===== src/rtl/rtc_alarm_clock.sv =====
// rtl/rtc_alarm_clock.sv - hh:mm:ss real-time clock with 12/24-hour display, pushbutton setting and daily alarm
// Divides the board clock to a 1 Hz tick; display outputs are muxed only from registers.
module rtc_alarm_clock #(
  parameter int CLK_FREQ_HZ   = 50_000_000,
  parameter int ALARM_SECONDS = 60
) (
  input  logic       clk_50MHz,
  input  logic       reset,
  input  logic [1:0] mode,
  input  logic [1:0] pushKey,
  input  logic       fmt_12h,
  input  logic       alarm_en,
  output logic       clk_1Hz,
  output logic [5:0] hour_counter,
  output logic [5:0] min_counter,
  output logic [5:0] sec_counter,
  output logic       pm,
  output logic [1:0] field_sel,
  output logic       alarm_ring
);

  localparam int            PW       = $clog2(CLK_FREQ_HZ);
  localparam logic [PW-1:0] P_LAST   = PW'(CLK_FREQ_HZ - 1);
  localparam logic [PW-1:0] P_HALF   = PW'(CLK_FREQ_HZ / 2 - 1);
  localparam logic [7:0]    RING_LEN = 8'(ALARM_SECONDS);

  typedef enum logic [1:0] {
    MODE_RUN       = 2'b00,
    MODE_SET_TIME  = 2'b01,
    MODE_SET_ALARM = 2'b10,
    MODE_RUN_ALT   = 2'b11
  } mode_e;

  logic [4:0]    hh_q, hh_d, ah_q, ah_d;
  logic [5:0]    mm_q, mm_d, ss_q, ss_d, am_q, am_d;
  logic [PW-1:0] p_q, p_d;
  logic [1:0]    key_q;
  logic [1:0]    field_q, field_d;
  logic [7:0]    ring_cnt_q, ring_cnt_d;
  logic          ring_q, ring_d;
  logic          clk1_q, clk1_d;
  mode_e         mode_q;
  logic          fmt_q;

  mode_e      cur_mode;
  logic       set_time, set_alarm, tick, alarm_hit;
  logic [1:0] press;

  assign cur_mode  = mode_e'(mode);
  assign set_time  = (cur_mode == MODE_SET_TIME);
  assign set_alarm = (cur_mode == MODE_SET_ALARM);
  assign press     = key_q & ~pushKey;
  assign tick      = !set_time && (p_q == P_LAST);

  always_comb begin
    hh_d       = hh_q;
    mm_d       = mm_q;
    ss_d       = ss_q;
    ah_d       = ah_q;
    am_d       = am_q;
    p_d        = p_q;
    field_d    = field_q;
    ring_d     = ring_q;
    ring_cnt_d = ring_cnt_q;
    clk1_d     = clk1_q;
    alarm_hit  = 1'b0;

    if (set_time || tick) p_d = '0;
    else                  p_d = p_q + 1'b1;

    if (set_time)              clk1_d = 1'b0;
    else if (tick)             clk1_d = 1'b1;
    else if (p_q == P_HALF)    clk1_d = 1'b0;

    if (tick) begin
      if (ss_q == 6'd59) begin
        ss_d = '0;
        if (mm_q == 6'd59) begin
          mm_d = '0;
          hh_d = (hh_q == 5'd23) ? 5'd0 : hh_q + 5'd1;
        end else begin
          mm_d = mm_q + 6'd1;
        end
      end else begin
        ss_d = ss_q + 6'd1;
      end
    end

    // Field edits never carry into neighbouring fields.
    if (set_time && press[0]) begin
      case (field_q)
        2'd0:    hh_d = (hh_q == 5'd23) ? 5'd0 : hh_q + 5'd1;
        2'd1:    mm_d = (mm_q == 6'd59) ? 6'd0 : mm_q + 6'd1;
        default: ss_d = '0;
      endcase
    end
    if (set_alarm && press[0]) begin
      case (field_q)
        2'd0:    ah_d = (ah_q == 5'd23) ? 5'd0 : ah_q + 5'd1;
        2'd1:    am_d = (am_q == 6'd59) ? 6'd0 : am_q + 6'd1;
        default: ;
      endcase
    end
    if ((set_time || set_alarm) && press[1])
      field_d = (field_q == 2'd2) ? 2'd0 : field_q + 2'd1;

    alarm_hit = tick && alarm_en && (hh_d == ah_q) && (mm_d == am_q) && (ss_d == 6'd0);

    if ((press != 2'b00) || !alarm_en || set_time) begin
      ring_d     = 1'b0;
      ring_cnt_d = '0;
    end else if (alarm_hit) begin
      ring_d     = 1'b1;
      ring_cnt_d = RING_LEN;
    end else if (ring_q && tick) begin
      ring_cnt_d = ring_cnt_q - 8'd1;
      if (ring_cnt_q == 8'd1) ring_d = 1'b0;
    end
  end

  // Display selects are sampled so outputs never follow mode/fmt inputs combinationally.
  always_ff @(posedge clk_50MHz) begin
    mode_q <= cur_mode;
    fmt_q  <= fmt_12h;
  end

  always_ff @(posedge clk_50MHz) begin
    if (reset) begin
      hh_q       <= '0;
      mm_q       <= '0;
      ss_q       <= '0;
      ah_q       <= '0;
      am_q       <= '0;
      p_q        <= '0;
      key_q      <= 2'b11;
      field_q    <= '0;
      ring_cnt_q <= '0;
      ring_q     <= 1'b0;
      clk1_q     <= 1'b0;
    end else begin
      hh_q       <= hh_d;
      mm_q       <= mm_d;
      ss_q       <= ss_d;
      ah_q       <= ah_d;
      am_q       <= am_d;
      p_q        <= p_d;
      key_q      <= pushKey;
      field_q    <= field_d;
      ring_cnt_q <= ring_cnt_d;
      ring_q     <= ring_d;
      clk1_q     <= clk1_d;
    end
  end

  logic [4:0] disp_h;

  always_comb begin
    disp_h      = hh_q;
    min_counter = mm_q;
    sec_counter = ss_q;
    if (mode_q == MODE_SET_ALARM) begin
      disp_h      = ah_q;
      min_counter = am_q;
      sec_counter = '0;
    end
    hour_counter = {1'b0, disp_h};
    pm           = 1'b0;
    if (fmt_q) begin
      if (disp_h == 5'd0) begin
        hour_counter = 6'd12;
      end else if (disp_h >= 5'd12) begin
        pm = 1'b1;
        if (disp_h > 5'd12) hour_counter = {1'b0, disp_h - 5'd12};
      end
    end
  end

  assign clk_1Hz    = clk1_q;
  assign field_sel  = field_q;
  assign alarm_ring = ring_q;

endmodule


===== config.mk =====
export PLATFORM = asap7
export DESIGN_NAME = rtc_alarm_clock
export DESIGN_NICKNAME = d
export VERILOG_FILES = /design/src/rtl/rtc_alarm_clock.sv
export SDC_FILE = /design/constraint.sdc
export NUM_CORES = 1
export LEC_CHECK = 0
export CAP_MARGIN = 40
export CORE_ASPECT_RATIO = 1.75
export CORE_MARGIN = 2
export CORE_UTILIZATION = 43
export CORNER = BC
export CTS_CLUSTER_DIAMETER = 5
export DETAILED_ROUTE_END_ITERATION = 8
export DONT_BUFFER_PORTS = 1
export PLACE_DENSITY = 0.61
export SYNTH_ARGS = -nofsm -noshare
export SYNTH_HDL_FRONTEND = slang
export SYNTH_SLANG_ARGS = --single-unit

===== constraint.sdc =====
# times in ps, capacitances in fF
create_clock -name clk_50MHz -period 350 [get_ports clk_50MHz]
set_clock_uncertainty 10 [all_clocks]
set_input_delay 35 -clock clk_50MHz [delete_from_list [all_inputs] [get_ports clk_50MHz]]
set_output_delay 35 -clock clk_50MHz [all_outputs]
set_load 2 [all_outputs]

==> run_results.csv, run 1 <==
group,metric,value,unit
worst_setup_path,crit_slowest_cell,"OR5x2",
timing,tightest_slew,73.5,ps
cells_and_area,num-nets-final,568,
worst_setup_path,r2r-end,"ring_cnt_q[7]",
routing,postRouteAntennaNets,0,
global_route,gr-usage-all-layers,6.40,%
yosys,avgSynthCellArea,0.123,µm²
placement,post-place-cells,648,
timing,finalSetupViolations,0,
clocking,clock_latency,48,ps
cells_and_area,antenna_cells,0,
timing,final.period_utilization,97.4,%
cells_and_area,area_growth,13.9,%
hold_path,min_path_type,"primary input to flip-flop",
cells_and_area,stdcell_count,681,
clocking,post-cts-setup-buffers,0,
yosys,synth_top_area_share,32.9,%
yosys,yosysUniqueCellTypes,41,
cells_and_area,drive_above_1_share,35.9,%
floorplanning,die-area,263,µm²
global_route,grt_pass1_vias,4446,
global_route,grt_pass1_wl,2.20,mm
yosys,syn-cell-area,62.9,µm²
worst_setup_path,worstSetupPathType,"flip-flop to flip-flop",
yosys,synth.most_common_cell,"DFFHQNx1",
routing,drtIter0Drc,150,
cells_and_area,multi_input_comb_area,38.9,µm²
floorplanning,die_x,13.1,µm
timing,fmax,2930,MHz
routing,via_per_inst,6.84,
floorplanning,io_pins,31,
clocking,clk_pin_slew,17,ps
global_route,grt_max_degree,18,
yosys,ys_seq_elements,71,
timing,fin_crit,341,ps
worst_setup_path,r2r_slack,9,ps
yosys,ys_warn_count,1,
timing,report.final.slew_viol_count,0,
status,status,"finished clean",
worst_setup_path,worst_r2r_path_depth,11,
floorplanning,die_y,20,µm
routing,routed_wl,1.39,mm
routing,dr_total_vias,4658,
cells_and_area,post-route-util,50.4,%
worst_setup_path,startpoint,"p_q[4]",
worst_setup_path,cp_max_fo,6,
clocking,root_buffer,"BUFx4",
worst_setup_path,cp-start-kind,"flip-flop",
cells_and_area,regArea,20.7,µm²
timing,slew_headroom,77.0,%
worst_setup_path,crit_required,378,ps
clocking,clock_sinks,71,
routing,drc,0,
worst_setup_path,arrival,369,ps
clocking,clockBufferDepth,2,
yosys,async_flop_share,0,%
global_route,overflow,0,
placement,finalWeightedCongestion,0.587,
floorplanning,rows,58,
clocking,cts_tree,"built",
yosys,synth_ff_type,"DFFHQNx1",
timing,hold_violations,0,
routing,wire_per_inst,2.04,µm
worst_setup_path,r2r_start,"p_q[4]",
timing,rsz0062_at_grt,"false",
routing,first_pass_iters,4,
cells_and_area,n_fill_cell,799,
yosys,yosysSeqAreaShare,32.9,%
yosys,synth_nets,518,
yosys,synthTopCellsByCount,"DFFHQNx1, AND3x1, INVx1, NAND2x1, OR3x1",
timing,tns,0,ps
worst_setup_path,endpoint,"ring_cnt_q[7]",
clocking,cts_buffers,9,
run,maxCapViolCount,0,
placement,port_buffers,0,
worst_setup_path,crit_path_cell_trace,"OR5x2 > OR3x2 > OR4x2 > BUFx3 > OA211x2 > AO21x1 > OA211x2 > AND5x1 > AND5x2 > BUFx3 > NOR3x1",
placement,dp_hpwl,1.09,mm
worst_setup_path,slowest_delay,41,ps
power,power.static_leakage,48.5,nW
floorplanning,initial_core_util,44.3,%
power,power.density_cell_area,8480,nW/µm²
yosys,syn-instance-count,510,
worst_setup_path,endpoint_kind,"flip-flop",
power,peakVddDrop,3.46,mV
floorplanning,core,142,µm²
clocking,h-tree-depth,3,
yosys,synth.area.top_cells,"DFFHQNx1, AND3x1, NAND2x1",
yosys,synth_area_leader_cell,"DFFHQNx1",
## area by class of cell
class                   count  share of cell area (%)
multi-input cells         375                    54.2
clock buffers              15                    2.69
well taps                 116                    4.72
flip-flops and latches     71                    28.9
tie cells                   1                  0.0611
clock inverters             1                   0.102
repair buffers             56                    6.49
inverters                  46                    2.81
## placed cells by master (no fill, tap or decap), drive strengths merged, types with 3 or more instances in the layout
cell and instances:
DFFHQN 71, BUF 71, INV 47, AND3 47
NAND2 40, OR3 40, AND2 33, NOR2 30
OA21 28, OR2 21, AO21 19, OR4 17
XNOR2 16, AND4 14, OAI21 13, XOR2 10
OA211 8, AND5 8, NOR3 6, AOI21 5
OR5 5, AOI211 4, AO221 3
## how the worst min path moves through the flow
stage / from / to / slack [ps] / cells after the start
5_1_grt: mode[1] / mode_q[1] / 0.05 / 3
2_1_floorplan: fmt_12h / fmt_q / 16 / 0
3_5_place_dp: fmt_12h / fmt_q / 16 / 0
4_1_cts: mode[0] / mode_q[0] / 0.2 / 3
6_report: mode[1] / mode_q[1] / 2 / 3
3_3_place_gp: fmt_12h / fmt_q / 16 / 0
## state kept, by name, summed over array words and instances, names as in the netlist, 2 cells and up
name	flops
p_q	26
ring_cnt_q	8
am_q	6
mm_q	6
ss_q	6
ah_q	5
hh_q	5
field_sel	2
key_q	2
mode_q	2
## report_power, final
| part | internal, W | switching (W) |
|---|---|---|
| combinational | 0.0000217 | 0.0000277 |
| clock | 0.000137 | 0.000110 |
| sequential | 0.000307 | 0.00000296 |
## layer usage
metal	part of all wire, %	wire length [µm]	global-route usage [%]	up-vias
M1	-	-	-	1878
M2	35	485	11.8	2602
M3	57	798	15.1	149
M4	5.4	75	1.67	29
M5	2.4	33	1.98	0
M6	0	0	0	0
M7	0	0	0	-
## worst max-delay path, delay by kind of cell (launching register included)
family | cells | cell delay, ps
compound gates | 3 | 69
buf+inv | 2 | 41
flops | 1 | 41
simple gates | 6 | 166
## cell families after synthesis
group	after synthesis	share of synthesized area (%)
AOI/OAI and AO/OA	88	16.1
xor gates and xnor gates	26	6.65
buffers and inverters	63	5.31
DFF	71	32.9
other	1	0.0695
and+or+nand+nor	261	39.0
## timing repair
action | in CTS | in global routing
gates resized for setup | 0 | 2
endpoints found under the setup margin | 0 | 4
hold buffers | 17 | 0
endpoints found under the hold margin | 22 | 0
## through the flow
stage | worst slack (ps) | power (W) | instance area (µm²) | hold WS, ps
after floorplan | 2.94 | 0.000362 | 62.9 | 15.8
after global placement | 4.13 | 0.000365 | 68.4 | 15.9
after detailed placement | 1.69 | 0.000365 | 68.4 | 15.9
after CTS | 5.96 | 0.000610 | 71.6 | 0.185
after global routing | 1.75 | 0.000621 | 71.6 | 0.0527
final | 9.19 | 0.000608 | 71.6 | 1.59
No activity file was read; power rests on OpenSTA's default activity.
==> run 2, diff against run 1 <==
- CORE_UTILIZATION: 43 -> 40
- PLACE_DENSITY: 0.61 -> 0.58
==> run_results.csv, run 2 (synthesis gave the netlist of run 1 again) <==
group,metric,value,unit
worst_setup_path,arrival,366,ps
status,status,"finished clean",
timing,rsz0062_at_grt,"false",
timing,fin_crit,340,ps
placement,dp_hpwl,1.09,mm
worst_setup_path,r2r_slack,10,ps
placement,dp_slack,5.83,ps
worst_setup_path,worst_r2r_path_depth,11,
clocking,cts_tree,"built",
worst_setup_path,cp.buffers_inverters,2,
floorplanning,initial_core_util,41.3,%
cells_and_area,antenna_cells,0,
run,maxCapViolCount,0,
timing,report.final.slew_viol_count,0,
global_route,grt_max_degree,18,
floorplanning,rows,60,
worst_setup_path,endpoint_kind,"flip-flop",
floorplanning,io_pins,31,
global_route,grt_pass1_vias,4446,
clocking,post-cts-setup-buffers,0,
routing,routed_wl,1.40,mm
timing,finalSetupViolations,0,
placement,finalWeightedCongestion,0.575,
global_route,grt_pass1_wl,2.19,mm
cells_and_area,largest_registers,"p_q x26, ring_cnt_q x8",
clocking,clock_latency,48,ps
clocking,cts_buffers,9,
clocking,clockBufferDepth,2,
timing,tns,0,ps
cells_and_area,largest_reg_flops,26,
routing,first_pass_iters,4,
worst_setup_path,crit_family,"simple AND/OR/NAND/NOR gates",
cells_and_area,stdcell_area,72.0,µm²
routing,drtIter0Drc,126,
clocking,clock_sinks,71,
clocking,h-tree-depth,3,
worst_setup_path,crit_path_cell_trace,"OR4x1 > OR5x1 > OR4x1 > BUFx3 > OA211x2 > AO21x1 > OA211x2 > AND5x1 > AND5x2 > BUFx3 > NOR3x1",
hold_path,min_path_type,"primary input to flip-flop",
routing,wl_m2,493,µm
cells_and_area,layout_commonest_cell,"DFFHQNx1",
timing,tightest_slew,76.0,ps
worst_setup_path,slowest_delay,39,ps
placement,dpl_cell_area,68.5,µm²
timing,hold_violations,0,
global_route,overflow,0,
routing,via_per_inst,6.84,
routing,m4_length,83,µm
timing,setup_ws,10.5,ps
floorplanning,die-area,278,µm²
cells_and_area,area_growth,14.5,%
routing,postRouteAntennaNets,0,
clocking,root_buffer,"BUFx4",
timing,fmax,2950,MHz
hold_path,min_path_cells,2,
timing,final.period_utilization,97.0,%
placement,port_buffers,0,
power,peakVddDrop,2.55,mV
worst_setup_path,cp-start-kind,"flip-flop",
floorplanning,core,152,µm²
floorplanning,die_x,13.5,µm
clocking,clk_pin_slew,19,ps
power,power.static_leakage,48.7,nW
worst_setup_path,crit_required,377,ps
cells_and_area,num-nets-final,569,
cells_and_area,layout_common_cells,"DFFHQNx1, INVx1, AND3x1, NAND2x1, BUFx3",
worst_setup_path,cp_max_fo,6,
worst_setup_path,worstSetupPathType,"flip-flop to flip-flop",
cells_and_area,largest_register,"p_q",
cells_and_area,drive_above_1_share,35.7,%
floorplanning,die_y,20.6,µm
routing,wl_m3,801,µm
worst_setup_path,crit_cells,11,
timing,slew_headroom,76.3,%
power,power.density_cell_area,8670,nW/µm²
global_route,gr-usage-all-layers,6.11,%
worst_setup_path,crit_slowest_cell,"DFFHQNx1",
routing,wire_per_inst,2.04,µm
routing,drc,0,
routing,dr_total_vias,4690,
## run 2: worst paths after layout
path                   endpoint    start
setup / recovery  ring_cnt_q[0]  p_q[15]
hold / removal          am_q[3]    reset
hold reg to reg          p_q[4]   p_q[4]
setup reg to reg  ring_cnt_q[0]  p_q[15]
## run 2: final cells by class
cell class / count / area, µm²
Clock buffer: 13 / 1.94
Clock inverter: 3 / 0.219
Fill cell: 811 / 80.2
Inverter: 46 / 2.01
Multi-Input combinational cell: 375 / 38.8
Sequential cell: 71 / 20.7
Tap cell: 120 / 3.50
Tie cell: 1 / 0.0437
Timing Repair Buffer: 57 / 4.77
## run 2: what timing repair did
| item | CTS | global route |
|---|---|---|
| hold buffers | 19 | 0 |
| hold endpoints to repair | 22 | 0 |
| gates resized for setup | 0 | 0 |
## run 2: power by group
group	leakage (nW)	total, W	switching (W)	internal, W
sequential	11.6	0.000310	0.00000300	0.000307
clock	1.83	0.000264	0.000115	0.000149
combinational	35.2	0.0000498	0.0000277	0.0000221
## run 2: metal layers
metal | global-route usage, % | up-vias | part of all wire, %
M7 | 0 | - | 0
M2 | 11.7 | 2604 | 35
M3 | 14.4 | 184 | 57
M5 | 1.42 | 0 | 1.6
M4 | 1.65 | 22 | 5.9
M1 | - | 1880 | -
M6 | 0 | 0 | 0
## run 2: stage by stage
stage	util, %	power [W]	hold WS [ps]	instances
after CTS	47.3	0.000627	2.90	686
after global routing	47.3	0.000639	0.0952	686
final	47.3	0.000624	3.48	686
after floorplan	-	0.000362	15.8	510
after global placement	45.0	0.000365	15.9	651
after detailed placement	45.0	0.000365	15.9	651
==> run 3, diff against run 2 <==
- MAX_ROUTING_LAYER: unset -> M5
- SETUP_SLACK_MARGIN: unset -> 30.0
==> run_results.csv, run 3 (synthesis gave the netlist of run 1 again) <==
group,metric,value,unit
worst_setup_path,crit_required,377,ps
clocking,clk_pin_slew,17,ps
routing,routed_wl,1.42,mm
global_route,grt_max_degree,18,
routing,drtIter0Drc,94,
timing,finalSetupViolations,0,
timing,rsz0062_at_grt,"true",
cells_and_area,layout_commonest_cell,"DFFHQNx1",
placement,finalWeightedCongestion,0.655,
cells_and_area,area_growth,16.5,%
clocking,clock_latency,49,ps
clocking,cts_buffers,9,
power,peakVddDrop,2.22,mV
hold_path,min_path_type,"primary input to flip-flop",
worst_setup_path,arrival,347,ps
worst_setup_path,endpoint_kind,"flip-flop",
worst_setup_path,worstSetupPathType,"flip-flop to flip-flop",
cells_and_area,regArea,20.7,µm²
worst_setup_path,cp_max_fo,6,
worst_setup_path,slowest_delay,41,ps
worst_setup_path,cp-start-kind,"flip-flop",
timing,report.final.slew_viol_count,0,
routing,via_per_inst,6.69,
placement,dp_hpwl,1.10,mm
cells_and_area,drive_above_1_share,37.8,%
timing,fmax,3120,MHz
timing,timing.hold.ws,1.03,ps
floorplanning,die_y,20.6,µm
floorplanning,initial_core_util,41.3,%
floorplanning,die-area,278,µm²
worst_setup_path,crit_slowest_cell,"OR5x2",
cells_and_area,largest_register,"p_q",
floorplanning,io_pins,31,
routing,first_pass_iters,3,
clocking,clock_sinks,71,
clocking,h-tree-depth,3,
timing,setup_ws,29.6,ps
cells_and_area,largest_registers,"p_q x26, ring_cnt_q x8",
power,p_total,0.000607,W
worst_setup_path,crit_path_cell_trace,"OR5x2 > OR3x2 > BUFx3 > OR4x1 > BUFx3 > OA21x2 > OA33x2 > AND5x2 > AND5x2 > BUFx6f > NOR3x1",
global_route,grt_pass1_wl,2.23,mm
cells_and_area,largest_reg_flops,26,
routing,wire_per_inst,2.03,µm
global_route,overflow,0,
global_route,gr-usage-all-layers,8.04,%
cells_and_area,antenna_cells,0,
run,maxCapViolCount,0,
worst_setup_path,crit_family,"simple AND/OR/NAND/NOR gates",
worst_setup_path,cp.buffers_inverters,3,
timing,tns,0,ps
floorplanning,core,152,µm²
power,power.density_cell_area,8280,nW/µm²
cells_and_area,multi_input_comb_area,39.2,µm²
routing,postRouteAntennaNets,0,
clocking,root_buffer,"BUFx4",
status,status,"finished clean",
routing,dr_total_vias,4677,
cells_and_area,n_fill_cell,798,
timing,fin_crit,320,ps
cells_and_area,num-nets-final,582,
timing,hold_violations,0,
floorplanning,die_x,13.5,µm
placement,port_buffers,0,
power,power.static_leakage,50.6,nW
timing,final.period_utilization,91.6,%
cells_and_area,layout_common_cells,"DFFHQNx1, BUFx3, INVx1, AND3x1, NAND2x1",
timing,slew_headroom,76.4,%
clocking,clockBufferDepth,2,
placement,dp_slack,7.13,ps
floorplanning,rows,60,
global_route,grt_pass1_vias,4510,
timing,tightest_slew,75.6,ps
routing,drc,0,
clocking,cts_tree,"built",
==> run 3: area by class of cell <==
class                      instances  share of cell area, %
tie                                1                 0.0597
sequential                        71                   28.2
inverter                          46                   2.74
clock inverter                     1                 0.0994
clock buffer                      15                   2.57
timing repair buffer              69                   8.04
tap                              120                   4.77
multi-input combinational        376                   53.5
==> run 3: per-stage QoR <==
stage | instances | area, µm² | utilization (%)
floorplan | 510 | 63.0 | -
global placement | 650 | 68.4 | 44.9
detailed placement | 650 | 68.4 | 44.9
CTS | 691 | 72.4 | 47.6
global route | 699 | 73.3 | 48.2
finish | 699 | 73.3 | 48.2
==> run 3: power by group <==
group | internal, W | switching (W)
Combinational | 0.0000229 | 0.0000279
Clock | 0.000134 | 0.000111
Sequential | 0.000307 | 0.00000294
Total | 0.000464 | 0.000142
==> run 3: routing by layer <==
metal  track usage, %  wire, µm  vias up
M1                  -         -     1908
M5               1.21        19        0
M7                  -         0        -
M2               11.2       488     2597
M6                  -         0        0
M4               2.07        85       20
M3               14.9       828      152
==> run 3: path summary, 6_finish.rpt <==
path	startpoint	to	slack, ps	cells past startpoint
setup / recovery	p_q[0]	ring_cnt_q[7]	30	11
setup reg to reg	p_q[0]	ring_cnt_q[7]	30	11
hold / removal	mode[1]	mode_q[1]	1	3
hold reg to reg	p_q[10]	p_q[10]	39	2
==> run 3: worst min-delay path, delay by kind of cell <==
family / cells / cell delay [ps]
buffers and inverters: 3 / 35
==> run 3: repair_timing <==
action,CTS,global route
setup endpoints to repair,14,12
endpoints found under the hold margin,20,2
hold buffers,16,2
setup buffers,8,6
pin swaps,12,16
cloned,1,0
resized for setup,5,2
